## src/rtl/tug_light_field.sv

```systemverilog
// Tug-of-war playfield driver: moves a single light along LEDR[9:1]
// according to player button presses. It also supplies the edge-light
// levels and the accepted-press pulses used by the win-detection block.
// Same-cycle presses cancel, a post-move lockout ignores new presses,
// and Freeze holds the whole playfield once the game is over.
module tug_light_field #(
    parameter int unsigned LOCKOUT = 4
) (
    input  logic       Clock,
    input  logic       Reset,
    input  logic       L,
    input  logic       R,
    input  logic       Freeze,
    output logic [8:0] LEDR,
    output logic       LPulse,
    output logic       RPulse,
    output logic       LED9,
    output logic       LED1,
    output logic       dbg_state   // 1 = LOCKED, 0 = IDLE
);

    // The counter is at least one bit wide, so LOCKOUT = 0 still elaborates.
    localparam int CW = (LOCKOUT > 0) ? $clog2(LOCKOUT + 1) : 1;
    localparam logic [CW-1:0] LOCK_LOAD = CW'(LOCKOUT);
    localparam logic [8:0]    CENTRE    = 9'b000010000;

    typedef enum logic {
        IDLE   = 1'b0,
        LOCKED = 1'b1
    } state_t;

    state_t        state_q,  state_d;
    logic [8:0]    ledr_q,   ledr_d;
    logic          lpulse_q, lpulse_d;
    logic          rpulse_q, rpulse_d;
    logic          l_d_q,    l_d_d;
    logic          r_d_q,    r_d_d;
    logic [CW-1:0] cnt_q,    cnt_d;

    logic lrise;
    logic rrise;
    logic can_accept;
    logic acc_l;
    logic acc_r;

    // Edge detection, acceptance and next light position / lockout count.
    always_comb begin
        // Button history follows the inputs every cycle, even while frozen
        // or locked out, so a button held across either never reads as a press.
        l_d_d = L;
        r_d_d = R;

        lrise = L & ~l_d_q;
        rrise = R & ~r_d_q;

        can_accept = ~Freeze & (cnt_q == '0);
        // Rises on both sides in the same cycle cancel each other.
        acc_l = can_accept & lrise & ~rrise;
        acc_r = can_accept & rrise & ~lrise;

        ledr_d   = ledr_q;
        lpulse_d = 1'b0;
        rpulse_d = 1'b0;
        cnt_d    = cnt_q;

        if (Freeze) begin
            // Game over: light and counter hold; pulses stay low.
            ledr_d = ledr_q;
            cnt_d  = cnt_q;
        end else if (acc_l) begin
            // Saturate at LED9; the win block decides what reaching it means.
            ledr_d   = ledr_q[8] ? ledr_q : (ledr_q << 1);
            lpulse_d = 1'b1;
            cnt_d    = LOCK_LOAD;
        end else if (acc_r) begin
            ledr_d   = ledr_q[0] ? ledr_q : (ledr_q >> 1);
            rpulse_d = 1'b1;
            cnt_d    = LOCK_LOAD;
        end else if (cnt_q != '0) begin
            // Rises seen while counting down are dropped, not queued.
            cnt_d = cnt_q - CW'(1);
        end

        state_d = (cnt_d != '0) ? LOCKED : IDLE;
    end

    // State, light, pulse and history registers; reset recentres the light.
    always_ff @(posedge Clock) begin
        if (Reset) begin
            state_q  <= IDLE;
            ledr_q   <= CENTRE;
            lpulse_q <= 1'b0;
            rpulse_q <= 1'b0;
            l_d_q    <= 1'b0;
            r_d_q    <= 1'b0;
            cnt_q    <= '0;
        end else begin
            state_q  <= state_d;
            ledr_q   <= ledr_d;
            lpulse_q <= lpulse_d;
            rpulse_q <= rpulse_d;
            l_d_q    <= l_d_d;
            r_d_q    <= r_d_d;
            cnt_q    <= cnt_d;
        end
    end

    assign LEDR      = ledr_q;
    assign LPulse    = lpulse_q;
    assign RPulse    = rpulse_q;
    assign LED9      = ledr_q[8];
    assign LED1      = ledr_q[0];
    assign dbg_state = (state_q == LOCKED);

    // The light must never vanish or split.
    always @(posedge Clock) begin
        if (!Reset) begin
            assert ($onehot(ledr_q))
            else $error("LEDR not one-hot: %b", ledr_q);
        end
    end

endmodule

```

## config.mk

```make
export PLATFORM = asap7
export DESIGN_NAME = tug_light_field
export DESIGN_NICKNAME = d
export VERILOG_FILES = /design/src/rtl/tug_light_field.sv
export SDC_FILE = /design/constraint.sdc
export NUM_CORES = 1
export LEC_CHECK = 0
export BUFFER_PORTS_ARGS = -buffer_cell BUFx2_ASAP7_75t_R
export CAP_MARGIN = 10
export CORE_AREA = 1.5 1.5 11.6 6.8
export CORNER = TC
export DETAILED_ROUTE_END_ITERATION = 8
export DIE_AREA = 0 0 13.1 8.3
export GPL_ROUTABILITY_DRIVEN = 1
export PLACE_DENSITY = 0.53
export SLEW_MARGIN = 30
export SYNTH_ARGS = -nofsm -noshare
export SYNTH_HDL_FRONTEND = slang
export SYNTH_SLANG_ARGS = --single-unit
```

## constraint.sdc

```tcl
# times in ps, capacitances in fF
create_clock -name Clock -period 280 [get_ports Clock]
set_input_delay 14 -clock Clock [delete_from_list [all_inputs] [get_ports Clock]]
set_output_delay 14 -clock Clock [all_outputs]
set_load 0.5 [all_outputs]
```

== After elaboration in Yosys (flattened, before gate mapping) ==
Cells that the tools add are included.

* Bits in registers: 17
* Bits in latches: 0
* Bits in writable memories: 0
* Bits in read-only memories: 0
* Bits of input ports: 5
* Memories: 0

* Add/subtract/negate cells: 1
* Multipliers: 0
* Div/mod/pow operators: 0
* $lt $le $gt $ge: 0
* Equality and inequality tests: 2
* Shift operators: 0
* Multiplexer cells: 11
* Bitwise operators: 12
* Reductions and logical operators: 9

{| class="wikitable"
|+ Operator list
! operator !! number
|-
| 9-bit 2-to-1 mux || 4
|-
| 3-bit 2-to-1 mux || 4
|-
| 1-bit bitwise AND || 7
|-
| 3-bit AND reduction || 2
|-
| 3-bit nonzero test || 2
|-
| 1-bit inverter || 5
|-
| 4-bit AND reduction || 1
|-
| 3-bit zero test || 1
|-
| 1-bit 2-to-1 mux || 3
|-
| 3-bit OR reduction || 1
|-
| 3-bit by 1-bit subtractor with 3-bit output, second input constant || 1
|-
| 2-bit by 1-bit inequality test with 1-bit output, second input constant || 1
|-
| 2-bit inequality test, second input constant || 1
|-
| 2-bit nonzero test || 1
|-
| 2-bit OR reduction || 1
|}

== Logic depth before layout (Yosys ltp) ==
Gate-level depths: netlist of the first run.

* Depth after elaboration: 9
* Gate-level depth with buffers: 6

== Least setup slack after synthesis of the first run ==
Ideal clock, no wire load.

* Kind: register to register
* Start point: register cnt_q[2]
* End point: register ledr_q[3] (netlist: LEDR[3])
* Arrival: 207.0 ps
* Required time: 259.7 ps
* Setup slack: 52.7 ps
* Cell stages (with the launch flop): 7
* Buffers on the path: 1
* Period minus slack after synthesis: 227.3 ps
* Cells stage by stage: DFFHQNx1 NAND2x1 OR5x1 BUFx3 OR3x1 OA21x2 OAI22x1

* Word-level cells in the longest chain between the ends: 6
* Elaborated cells between the ends (all ways): 11
* Classes of those cells: eq/ne: 2; mux: 1; bitwise: 5; reduce/logical: 3

{| class="wikitable"
|+ Ends and longest elaborated chain
! element !! RTL line !! source
|-
| start: declaration || 38 || <nowiki>logic [CW-1:0] cnt_q, cnt_d;</nowiki>
|-
| start signal: assignment || 104 || <nowiki>cnt_q <= cnt_d;</nowiki>
|-
| 3-bit zero test (*) || 56 || <nowiki>can_accept = ~Freeze & (cnt_q == '0);</nowiki>
|-
| 1-bit bitwise AND (*) || 56 ||
|-
| 1-bit bitwise AND, on equally long branches (2 in series) || 58, 59 ||
|-
| 2-bit inequality test (no line) (tied with other cells) || - ||
|-
| 4-bit AND reduction (no line) || - ||
|-
| end signal: assignment || 99 || <nowiki>ledr_q <= ledr_d;</nowiki>
|-
| end: declaration || 33 || <nowiki>logic [8:0] ledr_q, ledr_d;</nowiki>
|}

Mark *: on every way between the ends. The rest lies on a longest branch, timed or not.
A chain may end at the register's enable or synchronous reset.

== Worst setup path after layout of the first run ==
* Start point: register cnt_q[2]
* End point: register ledr_q[5] (netlist: LEDR[5])

The elaborated chain is that of the path after synthesis.

==> results_dict.tcl, run 1 <==
set metrics [dict create \
    drv_cap 0 \
    status "finished, final reports clean" \
    fin_worst_skew_ps 4.688 \
    synth-seq-cells 17 \
    cp_cell_sequence "NAND2x1, OR5x1, OR3x1, OA21x2, OAI22x1" \
    slowest_stage "OR5x1" \
    syn-num-nets 103 \
    cts_buffers 3 \
    setup_violations 0 \
    hold_end "r_d_q" \
    hold_buffers 6 \
    wl_per_cell_um 1.638 \
    cts_setup_buffers 0 \
    hold_path_class "in2reg" \
    r2r_end "LEDR[5]" \
    final-hold-violation-count 0 \
    maxSlewViolCount 0 \
    chipWidth_um 13.10 \
    port_buffers 18 \
    slowest_delay_ps 75 \
    rsz0062_at_grt "no" \
    cts_tree "built" \
    r2r_cells 5 \
    yosysTopAreaCellShare 0.4024 \
    multi_input_area_um2 6.153 \
    period_needed_ps 249.2 \
    postSynthAreaPerCell_um2 0.1257 \
    ys_warn_count 1 \
    synthFlopType "DFFHQNx1" \
    synthDistinctLibCells 24 \
    h-tree-depth 1 \
    yosysSeqAreaShare 0.4024 \
    grt_use_total 0.03131 \
    fmax_mhz 4012 \
    fillers 248 \
    initial_core_util 0.2391 \
    clockBufferDepth 2 \
    worst_setup_path_start_kind "register" \
    drt-pass1-iter-count 3 \
    netlist_instances 98 \
    post-route-util 0.2963 \
    r2r_slack_ps 31 \
    root_buffer "BUFx2" \
    yosys.area.top_type "DFFHQNx1" \
    async_flop_share 0 \
    fin_nets 128 \
    core_um2 51.53 \
    whs_ps 3.314 \
    place_inst 150 \
    routed_wl_um 262 \
    drtIter0Drc 5 \
    cp-end-kind "register" \
    drc 0 \
    critPathRequiredTime_ps 310 \
    grt_max_degree 11 \
    area_growth_pct 23.91 \
    clock_sinks 17 \
    syn_area_um2 12.32 \
    pin_count 19 \
    pwr_density_cell_nw_per_um2 10440 \
    fp.dieH_um 8.300 \
    fin_cells 160 \
    diodes 0 \
    path_clk_slew_ps 32 \
    synthTopCellsByCount "DFFHQNx1 (17), INVx1 (15), OA21x2 (9), AND2x2 (8), NAND2x1 (8)" \
    regArea_um2 4.957 \
    hold_depth 3 \
    criticalPathCategory "reg2reg" \
    p_leak_nw 13.52 \
    ir_drop_mv 2.482 \
    finalCritPeriodShare 0.8901 \
    die_area_um2 108.7 \
    vias 919 \
    gp_congestion 0.5336 \
    ctsResizeCount 0 \
    clk_latency_ps 46 \
    grt_pass1_vias 860 \
    layout-drive-gt1-share 0.4262 \
    critPathArrivalTime_ps 280 \
    finalSetupTns_ps 0 \
    worstHoldStart "R" \
    rows 19 \
    synth_most_common_cell "DFFHQNx1" \
    grt_pass1_wl_um 421 \
    tightest_slew_ps 67.95 \
    rr_startpoint "cnt_q[2]" \
    hpwl_um 210.9 \
    cp_max_fo 8 \
    postRouteAntennaNets 0 \
    viasPerCell 5.744 \
    relSlewSlack 0.7877 \
    gr-total-overflow 0 \
    synthTopCellsByArea "DFFHQNx1 (40%), OA21x2 (7.5%), OAI22x1 (5.9%)" \
]
final cells by class:
cell class,count,share of cell area
clock buffer,4,0.02770
inverter,17,0.05158
multi-input combinational,59,0.4031
sequential,17,0.3247
tap,38,0.07259
timing repair buffer,25,0.1203
cells by family (layout without fill, tap and decap cells):
kind of cell / Yosys count / count (layout) / share of synthesized area
AND/OR/NAND/NOR: 36 / 36 / 0.2686
AO/OA/AOI/OAI: 23 / 23 / 0.2308
buffers and inverters: 22 / 46 / 0.09822
flip-flops: 17 / 17 / 0.4024
power by group:
part           switching, W  internal (W)
clock             0.0000233     0.0000260
sequential       0.00000290     0.0000770
combinational     0.0000156     0.0000146
through the flow:
| stage | power [W] | cell area, um2 | setup WS (ps) |
|---|---|---|---|
| 4_1_cts | 0.0001603 | 15.27 | 32.16 |
| 6_report | 0.0001594 | 15.27 | 30.77 |
| 3_3_place_gp | 0.0001119 | 14.41 | 37.81 |
| 3_5_place_dp | 0.0001120 | 14.41 | 37.59 |
| 2_1_floorplan | 0.0001053 | 12.32 | 52.67 |
| 5_1_grt | 0.0001645 | 15.27 | 24.55 |
routing by layer:
metal / track usage / share of wire / vias to the layer above / wire (um)
M7: 0 / 0 / - / 0
M6: 0 / 0 / 0 / 0
M5: 0.01209 / 0.042 / 0 / 11
M4: 0.01974 / 0.13 / 12 / 35
M3: 0.04581 / 0.36 / 57 / 94
M2: 0.07817 / 0.46 / 477 / 121
M1: - / - / 373 / -
flip-flops by register name, summed over array words and instances (netlist names):
name       count
r_d_q          1
l_d_q          1
LPulse         1
dbg_state      1
cnt_q          3
RPulse         1
LEDR           9
worst max-delay path: cells and delay by family, from the launching register on:
kind            cells  cell delay (ps)
compound gates      2               32
simple gates        3              129
flops               1               71
layout by cell type, fill, tap and decap left out, drive strengths merged:
cell     n
AND3     7
DFFHQN  17
AOI221   1
AO21     3
AND2     8
AOI211   2
AND4     2
NOR2     2
NAND2    8
INV     17
AOI21    1
OR2      1
OA21     9
NOR3     1
OAI22    5
OR3      6
OA22     1
BUF     29
OAI21    1
OR5      1
worst max-delay path by stage:
stage                        start  endpoint  slack (ps)  cells past startpoint
after detailed placement  cnt_q[2]   LEDR[2]          38                      5
after CTS                 cnt_q[2]   LEDR[5]          32                      5
after global routing      cnt_q[2]   LEDR[5]          25                      5
after floorplan           cnt_q[2]   LEDR[3]          53                      6
final                     cnt_q[2]   LEDR[5]          31                      5
after global placement    cnt_q[2]   LEDR[6]          38                      5
(Power assumes the default switching activity.)
==> run 2: changes to the inputs <==
Settings changed: CELL_PAD_IN_SITES_DETAIL_PLACEMENT set to 1, CELL_PAD_IN_SITES_GLOBAL_PLACEMENT set to 1, HOLD_SLACK_MARGIN set to 10.0, PLACE_DENSITY 0.53 to 0.61.
==> run 2 against run 1 <==
Effect of this change: routed wire length rose by 8.4%; setup slack got worse by 0.63 ps; cell area rose by 1.4%; global-route usage rose by 0.19 points; utilization rose by 0.42 points; fmax fell by 0.25%; largest cell class unchanged; largest power group unchanged.
==> results_dict.tcl, run 2 (synthesis results as in run 1) <==
set metrics [dict create \
    status "finished, final reports clean" \
    whs_ps 19.27 \
    r2r_end "LEDR[4]" \
    critPathArrivalTime_ps 284 \
    final-hold-violation-count 0 \
    wl_m4_um 25 \
    fin_worst_skew_ps 5.431 \
    postRouteAntennaNets 0 \
    viasPerCell 6.000 \
    fp.dieH_um 8.300 \
    port_buffers 18 \
    finalSetupTns_ps 0 \
    gp_congestion 0.5319 \
    critPathRequiredTime_ps 314 \
    post-route-util 0.3005 \
    rows 19 \
    slowest_delay_ps 71 \
    rsz0062_at_grt "no" \
    worst_setup_path_start_kind "register" \
    slowest_stage "DFFHQNx1" \
    core_um2 51.53 \
    hold_path_class "in2reg" \
    m3WireLength_um 107 \
    cts_buffers 3 \
    h-tree-depth 1 \
    drtIter0Drc 14 \
    final_common_cell "BUFx2" \
    drv_cap 0 \
    cp.depth 4 \
    cp-end-kind "register" \
    clockBufferDepth 2 \
    cp_cell_sequence "AND4x2, OAI21x1, NAND2x1, OA22x2" \
    pin_count 19 \
    criticalPathCategory "reg2reg" \
    chipWidth_um 13.10 \
    r2r_cells 4 \
    wl_per_cell_um 1.742 \
    clk_latency_ps 47 \
    finalPower_w 0.0001617 \
    routed_wl_um 284 \
    layout-drive-gt1-share 0.4400 \
    area_growth_pct 25.68 \
    maxSlewViolCount 0 \
    hpwl_um 224.2 \
    startpoint "cnt_q[0]" \
    postLayoutCellArea_um2 15.48 \
    rr_startpoint "cnt_q[0]" \
    critPathCapture "LEDR[4]" \
    diodes 0 \
    fin_nets 131 \
    grt_pass1_vias 926 \
    dpl_cell_area_um2 14.41 \
    period_needed_ps 249.9 \
    crit_family "simple AND/OR/NAND/NOR gates" \
    finalCritPeriodShare 0.8924 \
    ctsResizeCount 0 \
    die_area_um2 108.7 \
    layout_common_cells "BUFx2 (30), DFFHQNx1 (17), INVx1 (15)" \
    grt_use_total 0.03317 \
    relSlewSlack 0.7854 \
    root_buffer "BUFx2" \
    tightest_slew_ps 68.67 \
    drc 0 \
    p_leak_nw 13.73 \
    ir_drop_mv 2.945 \
    grt_pass1_wl_um 456 \
    path_clk_slew_ps 34 \
    drt-pass1-iter-count 2 \
    fmax_mhz 4002 \
    clock_sinks 17 \
    hold_buffers 9 \
    setup_violations 0 \
    cp_max_fo 7 \
    initial_core_util 0.2391 \
    crit_buf_inv 0 \
    grt_max_degree 11 \
    largest_reg_flops 9 \
    r2r_slack_ps 30 \
    gr-total-overflow 0 \
    cts_tree "built" \
    vias 978 \
    wl_m2_um 138 \
    cts_setup_buffers 0 \
    pwr_density_cell_nw_per_um2 10440 \
]
-- run 2: changes by cell type in the layout (fill, tap and decap cells not counted), sizes merged --
cell / change
BUF: +3
-- run 2: layout make-up --
cell class | count | area [um2]
Fill cell | 298 | 36.04
Sequential cell | 17 | 4.957
Timing Repair Buffer | 28 | 2.056
Multi-Input combinational cell | 59 | 6.153
Clock buffer | 4 | 0.4228
Inverter | 17 | 0.7873
Tap cell | 38 | 1.108
-- run 2: worst reg2reg max path, delay by kind of cell, from the launching register on --
kind             cells  stage delay, ps
AO/OA/AOI/OAI        2              66
flip-flops           1              71
AND/OR/NAND/NOR      2              99
-- run 2: through the flow --
| stage | setup WS (ps) | instances |
|---|---|---|
| final | 30.14 | 163 |
| after global routing | 23.67 | 163 |
| after CTS | 33.64 | 163 |
| after detailed placement | 35.87 | 150 |
| after global placement | 36.45 | 150 |
| after floorplan | 52.67 | 98 |
-- run 2: worst min-delay path by stage --
stage / start / end / slack [ps] / depth (start not counted)
floorplan: Reset / LEDR[1] / 10 / 1
detailed placement: Reset / LEDR[1] / 39 / 2
CTS: Reset / LPulse / 19 / 5
global route: R / r_d_q / 18 / 4
global placement: R / r_d_q / 39 / 2
finish: Reset / LPulse / 19 / 5
-- run 2: per-layer routing --
metal / GRT usage / share of wire / up-vias
M1: - / - / 379
M6: 0 / 0 / 0
M3: 0.05509 / 0.38 / 53
M5: 0.008577 / 0.046 / 0
M4: 0.01453 / 0.088 / 11
M2: 0.08469 / 0.49 / 535
M7: 0 / 0 / -
-- run 2: power by group --
part / internal, W / total, W / switching (W)
logic: 0.0000151 / 0.0000312 / 0.0000161
registers: 0.0000769 / 0.0000800 / 0.00000301
clock network: 0.0000260 / 0.0000505 / 0.0000245
total: 0.000118 / 0.000162 / 0.0000436
==> run 3: changes to the inputs <==
Settings changed: CORE_AREA 1.5 1.5 11.6 6.8 to 2.5 2.5 12.6 7.8, DIE_AREA 0 0 13.1 8.3 to 0 0 15.1 10.3.
==> run 3 against run 2 <==
Effect of this change: flip-flop and latch count unchanged; die area increased by 43%; global-route usage shrank 1.1 points; setup slack gained 4.5 ps; cell area decreased by 1.2%; critical path depth grew 1; utilization up 1.3 points; sequential power hardly changed; critical path type unchanged; largest power group unchanged.
==> results_dict.tcl, run 3 (synthesis results as in run 1) <==
set metrics [dict create \
    hold_depth 4 \
    grt_pass1_wl_um 435 \
    postLayoutCellArea_um2 15.29 \
    clockBufferDepth 2 \
    critPathArrivalTime_ps 277 \
    fin_worst_skew_ps 3.080 \
    clock_sinks 17 \
    area_growth_pct 24.14 \
    hold_path_class "in2reg" \
    wl_m4_um 18 \
    setup_violations 0 \
    grt_use_total 0.02211 \
    fillers 298 \
    fmax_mhz 4075 \
    drc 0 \
    rows 18 \
    postRouteAntennaNets 0 \
    dpl_cell_area_um2 14.35 \
    layout_common_cells "BUFx2 (31), DFFHQNx1 (17), INVx1 (15)" \
    criticalPathCategory "reg2reg" \
    chipWidth_um 15.10 \
    ctsResizeCount 0 \
    cp_max_fo 8 \
    vias 882 \
    wl_m2_um 120 \
    tightest_slew_ps 67.88 \
    r2r_slack_ps 35 \
    worst_setup_path_start_kind "register" \
    viasPerCell 5.478 \
    hpwl_um 215.1 \
    worstHoldStart "R" \
    layout_setup_ws_ps 34.59 \
    slowest_delay_ps 75 \
    layout-drive-gt1-share 0.4400 \
    die_area_um2 155.5 \
    highest_layer "M5" \
    cts_buffers 3 \
    port_buffers 18 \
    cp-end-kind "register" \
    cts_setup_buffers 0 \
    period_needed_ps 245.4 \
    grt_max_degree 10 \
    place_ws_ps 37.25 \
    fp.dieH_um 10.30 \
    r2r_cells 5 \
    finalSetupTns_ps 0 \
    hold_end "r_d_q" \
    core_um2 48.81 \
    m3WireLength_um 121 \
    hold_buffers 9 \
    p_leak_nw 13.49 \
    drt-pass1-iter-count 2 \
    rsz0062_at_grt "no" \
    gr-total-overflow 0 \
    path_clk_slew_ps 31 \
    clk_latency_ps 45 \
    critPathRequiredTime_ps 311 \
    ir_drop_mv 1.763 \
    root_buffer "BUFx2" \
    gp_congestion 0.5085 \
    grt_pass1_vias 839 \
    pwr_density_cell_nw_per_um2 9700 \
    finalCritPeriodShare 0.8765 \
    post-route-util 0.3133 \
    routed_wl_um 278 \
    relSlewSlack 0.7879 \
    diodes 0 \
    drv_cap 0 \
    h-tree-depth 1 \
    wl_per_cell_um 1.727 \
    largest_reg_flops 9 \
    cts_tree "built" \
    r2r_end "LEDR[2]" \
    pin_count 19 \
    fin_nets 131 \
    cp_cell_sequence "NAND2x1, OR5x1, OR3x1, OA21x2, OAI22x1" \
    drtIter0Drc 7 \
    slowest_stage "OR5x1" \
    initial_core_util 0.2524 \
    final_common_cell "BUFx2" \
    final-hold-violation-count 0 \
    rr_startpoint "cnt_q[2]" \
    status "finished, final reports clean" \
    maxSlewViolCount 0 \
]
==> run 3: cell count changes in the layout (fill, tap and decap cells not counted) <==
cell	change
BUFx10	-1
BUFx2	+1
==> run 3: report_power, final <==
group	leakage (nW)	internal, W	switching (W)	total, W
logic	9.44	0.0000151	0.0000156	0.0000308
clock network	0.273	0.0000146	0.0000231	0.0000377
registers	3.77	0.0000770	0.00000286	0.0000798
total	13.5	0.000107	0.0000416	0.000148
==> run 3: how the worst max path moves through the flow <==
stage	slack, ps	end	startpoint	cells after the start
5_1_grt	26	LEDR[6]	cnt_q[2]	5
4_1_cts	32	LEDR[5]	cnt_q[2]	5
3_3_place_gp	36	LEDR[5]	cnt_q[2]	5
3_5_place_dp	37	LEDR[5]	cnt_q[2]	5
2_1_floorplan	53	LEDR[3]	cnt_q[2]	6
6_report	35	LEDR[2]	cnt_q[2]	5
==> run 3: cell type report <==
cell class                      instances  area [um2]  area share
Clock buffer                            4      0.2916     0.01907
Inverter                               17      0.7873     0.05148
Multi-Input combinational cell         59       6.153      0.4023
Sequential cell                        17       4.957      0.3241
Tap cell                               36       1.050     0.06864
Timing Repair Buffer                   28       2.056      0.1344
==> run 3: layer usage <==
layer / vias up / global-route usage
M1: 379 / -
M2: 458 / 0.04871
M3: 30 / 0.03647
M4: 15 / 0.01159
M5: 0 / 0.01253
M6: 0 / 0
M7: - / 0
==> run 3: worst max-delay path, delay by kind of cell, from the launching register on <==
| family | cells | cell delay [ps] |
|---|---|---|
| AO/OA/AOI/OAI | 2 | 33 |
| flip-flops | 1 | 70 |
| AND/OR/NAND/NOR | 3 | 128 |
==> run 3: per-stage QoR <==
| step | instances | power (W) | hold slack [ps] |
|---|---|---|---|
| floorplan | 98 | 0.0001053 | 9.693 |
| global placement | 148 | 0.0001121 | 39.26 |
| detailed placement | 148 | 0.0001121 | 39.34 |
| CTS | 161 | 0.0001507 | 17.48 |
| global route | 161 | 0.0001545 | 16.00 |
| finish | 161 | 0.0001484 | 19.23 |
